[config.mk]
export PLATFORM = ihp-sg13g2
export DESIGN_NAME = ack_bus_sched
export DESIGN_NICKNAME = d
export VERILOG_FILES = /design/src/rtl/ack_bus_sched.sv
export SDC_FILE = /design/constraint.sdc
export NUM_CORES = 1
export LEC_CHECK = 0
export BUFFER_PORTS_ARGS = -buffer_cell sg13g2_buf_4
export CAP_MARGIN = 20
export CORE_AREA = 20 20 83 86
export CTS_BUF_LIST = sg13g2_buf_4 sg13g2_buf_8
export CTS_CLUSTER_DIAMETER = 50
export DETAILED_ROUTE_END_ITERATION = 10
export DIE_AREA = 0 0 103 106
export SYNTH_ARGS = -nofsm -noshare
export SYNTH_HDL_FRONTEND = slang
export SYNTH_SLANG_ARGS = --single-unit
[constraint.sdc]
create_clock -name clk -period 0.9 [get_ports clk]
set_clock_uncertainty 0.1 [all_clocks]
set_input_delay 0.045 -clock clk [delete_from_list [all_inputs] [get_ports clk]]
set_output_delay 0.045 -clock clk [all_outputs]
set_load 0.01 [all_outputs]
[src/rtl/ack_bus_sched.sv]
// Bus acknowledge scheduler: fixed-priority or round-robin grant of a shared
// bus, with one-cycle turnaround between owners and an optional hold timeout.
//
// Ports:
//   clk, rst_n     clock, asynchronous active-low reset
//   req[N]         per-source level request (bit i = source ID i)
//   done[N]        per-source release strobe, honoured for the owner only
//   ack_ready[N]   registered one-hot grant (or zero)
//   winner_id      registered ID of current / most recent owner
//   ack_event      one-cycle pulse in the first cycle of each grant
//   busy           state is GRANT or TURN
//   timeout_evt    one-cycle pulse when a grant is revoked by timeout alone
module ack_bus_sched #(
  parameter int NUM_SRC     = 4,
  parameter int ID_W        = 2,
  parameter int MODE        = 0,
  parameter int TIMEOUT_CYC = 16
) (
  input  logic               clk,
  input  logic               rst_n,
  input  logic [NUM_SRC-1:0] req,
  input  logic [NUM_SRC-1:0] done,
  output logic [NUM_SRC-1:0] ack_ready,
  output logic [ID_W-1:0]    winner_id,
  output logic               ack_event,
  output logic               busy,
  output logic               timeout_evt
);

  localparam int CNT_W =
    (TIMEOUT_CYC > 0) ? $clog2(TIMEOUT_CYC + 1) : 1;
  localparam int TO_LAST_I =
    (TIMEOUT_CYC > 0) ? TIMEOUT_CYC - 1 : 0;
  localparam logic [CNT_W-1:0] TO_LAST =
    CNT_W'(TO_LAST_I);
  localparam logic [ID_W-1:0] LAST_ID =
    ID_W'(NUM_SRC - 1);

  typedef enum logic [1:0] {
    S_IDLE,
    S_GRANT,
    S_TURN
  } state_t;

  state_t r_state;
  state_t w_state_nxt;

  logic [NUM_SRC-1:0] r_ack;
  logic [NUM_SRC-1:0] w_ack_nxt;
  logic [ID_W-1:0]    r_id;
  logic [ID_W-1:0]    w_id_nxt;
  logic               r_evt;
  logic               w_evt_nxt;
  logic               r_to;
  logic               w_to_nxt;
  logic [ID_W-1:0]    r_ptr;
  logic [ID_W-1:0]    w_ptr_nxt;
  logic [CNT_W-1:0]   r_cnt;
  logic [CNT_W-1:0]   w_cnt_nxt;

  logic               w_found;
  logic [ID_W-1:0]    w_win;
  logic               w_own_req;
  logic               w_own_done;
  logic               w_to_hit;
  logic               w_rel;

  // Winner search. Round-robin walks upward from r_ptr with wrap.
  always_comb begin : win_sel
    logic [ID_W-1:0] v_idx;
    w_found = 1'b0;
    w_win   = '0;
    v_idx   = r_ptr;
    if (MODE == 0) begin
      for (int i = NUM_SRC - 1; i >= 0; i--) begin
        if (req[i]) begin
          w_found = 1'b1;
          w_win   = ID_W'(i);
        end
      end
    end else begin
      for (int k = 0; k < NUM_SRC; k++) begin
        if (!w_found && req[v_idx]) begin
          w_found = 1'b1;
          w_win   = v_idx;
        end
        v_idx = (v_idx == LAST_ID) ? '0 : v_idx + 1'b1;
      end
    end
  end

  assign w_own_req  = req[r_id];
  assign w_own_done = done[r_id];
  assign w_to_hit   = (TIMEOUT_CYC > 0) && (r_cnt == TO_LAST);
  assign w_rel      = w_own_done | ~w_own_req | w_to_hit;

  always_ff @(posedge clk or negedge rst_n) begin
    if (!rst_n) begin
      r_state <= S_IDLE;
    end else begin
      r_state <= w_state_nxt;
    end
  end

  always_comb begin
    w_state_nxt = r_state;
    w_ack_nxt   = r_ack;
    w_id_nxt    = r_id;
    w_evt_nxt   = 1'b0;
    w_to_nxt    = 1'b0;
    w_ptr_nxt   = r_ptr;
    w_cnt_nxt   = r_cnt;
    unique case (r_state)
      S_IDLE: begin
        if (w_found) begin
          w_state_nxt = S_GRANT;
          w_ack_nxt   = NUM_SRC'(1) << w_win;
          w_id_nxt    = w_win;
          w_evt_nxt   = 1'b1;
          w_cnt_nxt   = '0;
          w_ptr_nxt   = (w_win == LAST_ID) ? '0 : w_win + 1'b1;
        end
      end
      S_GRANT: begin
        if (w_rel) begin
          w_state_nxt = S_TURN;
          w_ack_nxt   = '0;
          // An owner-side release outranks a coincident timeout.
          w_to_nxt    = w_to_hit & w_own_req & ~w_own_done;
        end else if (r_cnt != '1) begin
          w_cnt_nxt = r_cnt + 1'b1;
        end
      end
      S_TURN: begin
        w_state_nxt = S_IDLE;
      end
      default: begin
        w_state_nxt = S_IDLE;
        w_ack_nxt   = '0;
      end
    endcase
  end

  always_ff @(posedge clk or negedge rst_n) begin
    if (!rst_n) begin
      r_ack <= '0;
      r_id  <= '0;
      r_evt <= 1'b0;
      r_to  <= 1'b0;
      r_ptr <= '0;
      r_cnt <= '0;
    end else begin
      r_ack <= w_ack_nxt;
      r_id  <= w_id_nxt;
      r_evt <= w_evt_nxt;
      r_to  <= w_to_nxt;
      r_ptr <= w_ptr_nxt;
      r_cnt <= w_cnt_nxt;
    end
  end

  assign ack_ready   = r_ack;
  assign winner_id   = r_id;
  assign ack_event   = r_evt;
  assign timeout_evt = r_to;
  assign busy        = (r_state != S_IDLE);

  a_onehot : assert property (
    @(posedge clk) disable iff (!rst_n)
    $onehot0(ack_ready)
  );

endmodule

# Word level (Yosys, flattened, before mapping)
# Cells that the tools add are included.
# classes
n_shift,1
n_bitwise,7
n_eq_ne,8
n_lt_le_gt_ge,1
n_reduce_logical,7
n_mux,26
add_sub_neg,1
# op_table
cell,n
two-way mux 5 bit,3
two-way mux 2 bit,6
case mux 4 bit (3 select lines),1
two-way mux 1 bit,10
case mux 5 bit (2 select lines),1
two-way mux 4 bit,2
inequality test 2 bit (second input constant),4
adder 5 x 1 -> 5 bit (second input constant),1
== test 5 x 4 -> 1 bit (second input constant),1
inequality test 5 bit (second input constant),1
binary-select mux 1 bit (select 2 bit),2
case mux 2 bit (2 select lines),1
AND reduction 2 bit,2
AND reduction 4 bit,1
nonzero test 2 bit,2
<< shifter 1 x 2 -> 4 bit (first input constant),1
less-than comparator 2 x 3 -> 1 bit (second input constant),1
NOT 1 bit,3
AND reduction 3 bit,1
AND 1 bit,2
== test 2 x 1 -> 1 bit (second input constant),1
== test 2 bit (second input constant),1
logical NOT 2 bit,1
OR 1 bit,2
# totals
out_inout_bits,9
ff_bits,15
in_bits,10
elab_cells,57

# Longest topological paths before layout
# Gate-level depths: netlist of the first run.
# depth
ltp_word,7
mapped_depth,5
mapped_depth_nobuf,5

# Worst setup path before layout of the first run
# Ideal clock, no wire load.
# synth_timing
path_kind,register to register
startpoint,"reg r_id[1], in the netlist winner_id[1]"
endpoint,"reg r_ack[0], in the netlist ack_ready[0]"
setup_slack_ns,-0.140
setup_ns,0.117
arrival_time_ns,0.823
required_time_ns,0.683
synth_period_minus_slack_ns,1.040
n_path_buf,0
stages_incl_launch_ff,4
cell_sequence,dfrbpq_1 mux4_1 o21ai_1 a21o_1
# synth_between
elab_chain_cells,7
elab_cells_between_ends,9
classes_between,1 x eq/ne; 4 x mux; 3 x bitwise; 1 x reduce/logical
# synth_rtl
element,line_no,source
from (decl),50,logic [ID_W-1:0] r_id;
from (signal assigned),154,r_id <= w_id_nxt;
binary-select mux 1 bit (select 2 bit),92,assign w_own_req = req[r_id];
two-way mux 1 bit (not written as such),92,
NOT 1 bit,95,assign w_rel = w_own_done | ~w_own_req | w_to_hit;
OR 1 bit * (2 in series),95,
inequality test 2 bit (no line) *,--,
AND reduction 3 bit (no line) *,--,
to (signal assigned),153,r_ack <= w_ack_nxt;
to (decl),48,logic [NUM_SRC-1:0] r_ack;
# Every way passes the cells marked *; elsewhere a longest branch is shown, timed or not. The select of a mux whose other input is x is not followed.
# A chain may end at the register's enable or synchronous reset.

# Worst setup path in the final report of the first run
# layout_timing
startpoint,"reg r_id[1], in the netlist winner_id[1]"
endpoint,"reg r_ack[2], in the netlist ack_ready[2]"
# The elaborated chain is that of the path after synthesis.

==> results of run 1 <==
-- placed cells by master, fill, tap and decap left out, types with 4 or more instances in the layout --
cell type	instances
a21oi_1	4
buf_4	23
o21ai_1	8
dfrbpq_1	10
a21o_1	5
buf_1	30
nor2b_1	4
dfrbpq_2	5
nand2b_1	6
inv_1	9
buf_2	7
-- area by class of cell --
cell class / instances / area, sq um
Multi-Input combinational cell: 60 / 709
Clock buffer: 5 / 72.6
Fill cell: 219 / 1600
Clock inverter: 3 / 16.3
Sequential cell: 15 / 744
Inverter: 8 / 47.2
Timing Repair Buffer: 57 / 582
-- cell families after synthesis --
family,after synthesis
buf+inv,8
mux,4
compound gates,20
flops,15
simple gates,36
-- flip-flops by register name, summed over array words and instances, names as in the netlist --
signal       cells
r_state          2
winner_id        2
r_cnt            5
timeout_evt      1
ack_ready        4
ack_event        1
-- metrics by stage --
step	cells	instance area, sq um	utilization (%)	power [uW]
floorplan	83	1460	-	1810
global placement	129	1930	51.2	2290
detailed placement	129	1930	51.2	2310
CTS	143	2100	55.5	2800
global route	148	2170	57.5	3090
finish	148	2170	57.5	2920
-- repair_timing --
item                                    4_1_cts  5_1_grt
pin swaps                                     6        7
gates resized for setup                       5        9
hold buffers                                  1        0
hold endpoints to repair                      7        0
endpoints found under the setup margin        9       13
setup buffers                                 7        5
-- per-layer routing --
metal / wire (um) / share of wire [%] / global-route usage [%] / vias up
Metal4: 145 / 4.2 / 0 / 0
Metal3: 1310 / 38 / 6.55 / 19
Metal1: - / - / - / 440
Metal2: 2010 / 58 / 13.1 / 367
Metal5: 0 / 0 / 0 / -
-- worst max-delay path by stage --
stage                              from                  endpoint  slack, ps
2_1_floorplan  winner_id[1]$_DFFE_PN0P_  ack_ready[0]$_DFFE_PN0P_        -70
3_3_place_gp   winner_id[1]$_DFFE_PN0P_  ack_ready[2]$_DFFE_PN0P_        -90
3_5_place_dp   winner_id[1]$_DFFE_PN0P_  ack_ready[0]$_DFFE_PN0P_       -110
4_1_cts        winner_id[1]$_DFFE_PN0P_  ack_ready[2]$_DFFE_PN0P_       -110
5_1_grt        winner_id[1]$_DFFE_PN0P_  ack_ready[2]$_DFFE_PN0P_       -210
6_report       winner_id[1]$_DFFE_PN0P_  ack_ready[2]$_DFFE_PN0P_       -150
-- power breakdown --
group,switching [uW],internal (uW)
Clock,184,214
Combinational,557,660
Sequential,93.8,1210
Total,835,2080
-- critical path, cell delays in order, from the launching register on --
cell	delay, ps
dfrbpq_2	220
mux4_1	250
o21ai_1	130
buf_2	120
a21o_1	110
==> summary.md, run 1 <==
| Metric | Value |
|---|---|
| Hold path depth | 4 |
| Core area | 3770 sq um |
| DP HPWL | 2.36 mm |
| Synth warn | 1 |
| Xor-xnor portion of the synthesized cell area | 0% |
| FF-to-FF Start | winner_id[1]$_DFFE_PN0P_ |
| PD cells | 1340 nW/um^2 |
| Starting Density | 38.6% |
| Mapped Cells | 83 |
| Vias/cell | between 5 and 6 |
| CP max FO | 3 |
| Diode count | 0 |
| R2r setup slk | -150 ps |
| Max-fanout violation count | 0 |
| # Taps | 0 |
| # nets final | roughly 160 |
| FMAX | roughly 950 MHz |
| Final setup margin | -151 ps |
| Die X | 103 um |
| GPL Wtd Cong | 0.490 |
| Register area share after synthesis | 50.4% |
| Status | complete, but fails checks |
| Hold path startpoint | req[0] |
| CP Class | reg -> reg |
| Tightest Pin Transition | 257 ps |
| WL/cell | between 20 and 25 um |
| Max cap viols | 0 |
| Reg2Reg Depth | 4 |
| First-pass GRT wire length | around 5.4 mm |
| Clk root buf | buf_4 |
| Final setup viols | 11 |
| Number of synthesized register bits | 15 |
| Net count after synthesis | 93 |
| Synth top area cells | dfrbpq_1, mux4_1, o21ai_1 |
| Die Y-Extent | 106 um |
| Number of global-route vias before repair | 863 |
| Top-area cell type share of the netlist area | 50.4% |
| Synth area leader | dfrbpq_1 |
| H-tree depth | 2 |
| CTS tree | done |
| Critical Path End Type | register |
| RSZ-0062 raised after global routing | true |
| Pre-antenna DRT Iters | 4 |
| Compound-Gate Fraction of Synth Area | 14.4% |
| IO Port Bufs | 18 |
| Simple-gate share of the synthesized area | 24.2% |
| Failing checks | setup timing |
| Mux contribution to synthesized area | roughly 7.7% |
| Synth cell types | 24 |
| P&R area growth vs syn | 49.1% |
| Hold Path Class | in -> reg |
| # IOs | 19 |
| Endpoints failing hold | 0 |
| Hold slack | around 84 ps |
| DR vias | 826 |
| Count leader, synth | dfrbpq_1 |
| Share of cells above drive strength 1 | 32.4% |
| Setup TNS | -1100 ps |
| Slew Limit Fails | 0 |
| Clk slew on worst S/H paths | 40 ps |
| Remaining global-route overflow | 0 |
| Post-Route WL | 3.46 mm |
| Post-synth design cell area | about 1500 sq um |
| Pleak | 0.112 uW |
| Top cells by count, synth | dfrbpq_1, o21ai_1, inv_1, nand2b_1 |
| Crit path time final | 1050 ps |
| Initial antenna violation count | 0 |
| Number of DRC markers in iteration 0 | 38 |
| Pre-CTS setup slack | -113 ps |
| # rows | 16 |
| Worst skew pair latency | ~190 ps |
| Clk sinks | 15 |
| Bufs on Longest Clock Path | 2 |
| Largest net degree at the start of global routing | 9 |
| CP Launch Type | register |
| CP arrival | 1020 ps |
| Tcrit/Tclk final | 117% |
| Die area | 10,900 sq um |
| Peak supply drop | about 8.4 mV |
| Worst Hold Endpoint | ack_ready[1]$_DFFE_PN0P_ |
| Slew headroom | 89.7% |
| Largest family of logic cells by synthesized area | simple AND/OR/NAND/NOR gates |
| Worst R2R End | ack_ready[2]$_DFFE_PN0P_ |
| Cts bufs inserted | 5 |
| DRC | 0 |
| CP required | 860 ps |
| Syn Area/Cell | 17.6 sq um |
| Antenna-violating nets left | 0 |
| Total GRT Usage | 4.67% |
| Main flop type after synthesis | dfrbpq_1 |
(Power assumes the default switching activity.)
==> run 2: changes to the inputs <==
--- a/config.mk
+++ b/config.mk
@@ -7,11 +7,15 @@
 export LEC_CHECK = 0
 export BUFFER_PORTS_ARGS = -buffer_cell sg13g2_buf_4
 export CAP_MARGIN = 20
-export CORE_AREA = 20 20 83 86
+export CELL_PAD_IN_SITES_DETAIL_PLACEMENT = 2
+export CELL_PAD_IN_SITES_GLOBAL_PLACEMENT = 2
+export CORE_MARGIN = 20
+export CORE_UTILIZATION = 33
 export CTS_BUF_LIST = sg13g2_buf_4 sg13g2_buf_8
 export CTS_CLUSTER_DIAMETER = 50
 export DETAILED_ROUTE_END_ITERATION = 10
-export DIE_AREA = 0 0 103 106
+export PLACE_DENSITY_LB_ADDON = 0.1
+export SETUP_SLACK_MARGIN = 0.5
 export SYNTH_ARGS = -nofsm -noshare
 export SYNTH_HDL_FRONTEND = slang
 export SYNTH_SLANG_ARGS = --single-unit
==> constraint.sdc (replaced) <==
create_clock -name clk -period 0.9 [get_ports clk]
set_clock_uncertainty 0.1 [all_clocks]
set_input_delay 0.18 -clock clk [delete_from_list [all_inputs] [get_ports clk]]
set_output_delay 0.18 -clock clk [all_outputs]
set_load 0.01 [all_outputs]
==> summary.md, run 2 (synthesis results as in run 1) <==
| Metric | Value |
|---|---|
| Endpoints failing hold | 0 (unchanged) |
| Worst skew pair latency | 180 ps (about the same) |
| CP required | 860 ps (about the same) |
| Commonest non-fill, non-tap cell in the layout | buf_1 |
| Diode count | 0 (unchanged) |
| # nets final | 171 (+8.9%) |
| Tightest Pin Transition | 208 ps (-49.5 ps) |
| Post-Route WL | 5.90 mm (+70%) |
| CP Class | reg -> reg |
| Largest register by flop count | r_cnt |
| FMAX | 923 MHz (-3.0%) |
| CP max stage cell | dfrbpq_2 |
| Bufs on Longest Clock Path | 2 (unchanged) |
| DR vias | 1,033 (+25%) |
| Slew headroom | 91.7% (+2.0 points) |
| Antenna-violating nets left | 0 (unchanged) |
| Cts bufs inserted | 5 (unchanged) |
| Final Non-Filler Cells | 162 (+9.5%) |
| Max-fanout violation count | 0 (unchanged) |
| Die X | 106 um (+3.3%) |
| Clk root buf | buf_4 |
| Die Y-Extent | 106 um (+0.42%) |
| CP max FO | 4 (+1) |
| CP peak stage delay | 190 ps (-60 ps) |
| Core area | 4010 sq um (+6.2%) |
| Pleak | 0.115 uW (+2.4%) |
| # Taps | 0 (unchanged) |
| Number of DRC markers in iteration 0 | 124 (+230%) |
| Remaining global-route overflow | 0 (unchanged) |
| Failing checks | setup timing |
| Top delay family on crit path | compound AO/OA/AOI/OAI gates |
| Number of global-route vias before repair | 1,033 (+20%) |
| DRC | 0 (unchanged) |
| Vias/cell | 6.38 (+14%) |
| Max reg flops | 5 (unchanged) |
| Starting Density | 36.4% (-2.2 points) |
| Status | complete, but fails checks |
| Crit path time final | 1080 ps (+32.5 ps) |
| CP bufs+invs | 1 (unchanged) |
| Final setup margin | -183 ps (-32.5 ps) |
| Initial antenna violation count | 0 (unchanged) |
| Slew Limit Fails | 0 (unchanged) |
| RSZ-0062 raised after global routing | true |
| Max cap viols | 0 (unchanged) |
| Filler cells | 239 (+9.1%) |
| Most common cell on crit path | o21ai_1 |
| H-tree depth | 2 (unchanged) |
| # rows | 16 (unchanged) |
| P&R area growth vs syn | 70.1% |
| Pre-CTS setup slack | -261 ps (-148 ps) |
| Die area | 11,300 sq um (+3.8%) |
| Final setup viols | 17 (+6) |
| Clk slew on worst S/H paths | 40 ps (about the same) |
| Pre-antenna DRT Iters | 4 (unchanged) |
| PD cells | 1430 nW/um^2 (+6.1%) |
| Share of cells above drive strength 1 | 38.9% (+6.5 points) |
| CP cell instances | nand4_1, o21ai_1, o21ai_1, buf_2, a21o_1 |
| Wl on Metal2 | 3.27 mm (+63%) |
| Largest net degree at the start of global routing | 9 (unchanged) |
| Total GRT Usage | 6.70% (+2.0 points) |
| CP arrival | 1050 ps (+30 ps) |
| Multi-input gate area | 711 sq um (+0.26%) |
| WL/cell | 36.4 um (+56%) |
| First-pass GRT wire length | 7.77 mm (+43%) |
| Clk sinks | 15 (unchanged) |
| DP HPWL | 2.99 mm (+27%) |
| Metal4 WL post-DR | 409 um (+180%) |
| # IOs | 19 (unchanged) |
| GPL Wtd Cong | 0.502 (+2.5%) |
| Tcrit/Tclk final | 120% (+3.6 points) |
| Most frequent cells in the layout | buf_1, buf_4, buf_8 |
| CP Launch Type | register |
| IO Port Bufs | 18 (unchanged) |
| Peak supply drop | 8.15 mV (-2.4%) |
| CTS tree | done |
| Critical Path End Type | register |
| Register area | 757 sq um (+1.7%) |
| Cells after DPL | 131 (+1.6%) |
| Metal3 routed WL | 2.22 mm (+69%) |
| Hold Path Class | in -> async |
run 2: cell types whose count changed in the layout (fill, tap and decap cells not counted):
cell / change
buf_1: +7
buf_16: +1
inv_4: +1
buf_2: +2
dlygate4sd3_1: -1
inv_2: -1
buf_8: +13
nor2b_1: +1
nand2b_1: -1
dfrbpq_1: -7
nor2b_2: -1
dfrbpq_2: +7
nand2b_2: +1
buf_4: -8
run 2: worst register-to-register path, delay by kind of cell, from the launching register on:
kind            cells  stage delay [ps]
compound gates      3              400
flops               1              190
simple gates        1              160
buf+inv             1              100
run 2: metrics by stage:
stage | area, sq um | utilization, % | hold slack (ps) | TNS (ps) | power [uW]
after global routing | 2480 | 61.9 | 62.1 | -3000 | 3690
after detailed placement | 1990 | 49.6 | 188 | -2460 | 2410
final | 2480 | 61.9 | 79.3 | -2300 | 3530
after floorplan | 1490 | - | 170 | -304 | 1840
after global placement | 1990 | 49.6 | 190 | -2160 | 2370
after CTS | 2400 | 60.0 | 68.0 | -1190 | 3250
run 2: area by class of cell:
cell class / instances / area share [%]
clock inverter: 3 / 0.659
timing repair buffer: 71 / 35.1
multi-input combinational: 60 / 28.7
sequential: 15 / 30.5
clock buffer: 5 / 2.93
inverter: 8 / 2.05
run 2: power by group:
part           switching (uW)  internal [uW]  total [uW]
registers                 131           1230        1360
logic                     791            981        1770
clock network             187            214         401
run 2: final timing paths:
check                                            to  cells past startpoint  slack, ps                 start
max in group asynchronous  ack_ready[1]$_DFFE_PN0P_                      2        520                 rst_n
max reg2reg                ack_ready[1]$_DFFE_PN0P_                      5       -180  r_cnt[0]$_DFFE_PN0P_
min in group clk               r_cnt[4]$_DFFE_PN0P_                      1        230  r_cnt[4]$_DFFE_PN0P_
max                        ack_ready[1]$_DFFE_PN0P_                      5       -180  r_cnt[0]$_DFFE_PN0P_
min reg2reg                    r_cnt[4]$_DFFE_PN0P_                      1        230  r_cnt[4]$_DFFE_PN0P_
min                            r_cnt[2]$_DFFE_PN0P_                      1         80                 rst_n
run 2: per-layer routing:
metal	part of all wire, %	vias to the layer above	track usage [%]
Metal5	0	-	0
Metal4	6.9	0	0
Metal3	38	55	9.37
Metal2	55	508	18.7
Metal1	-	470	-
run 2: what timing repair did:
item | 4_1_cts | 5_1_grt
setup endpoints to repair | 32 | 24
resized for setup | 22 | 8
endpoints found under the hold margin | 0 | 0
pin swaps | 8 | 9
hold buffers | 0 | 0
setup buffers | 17 | 6
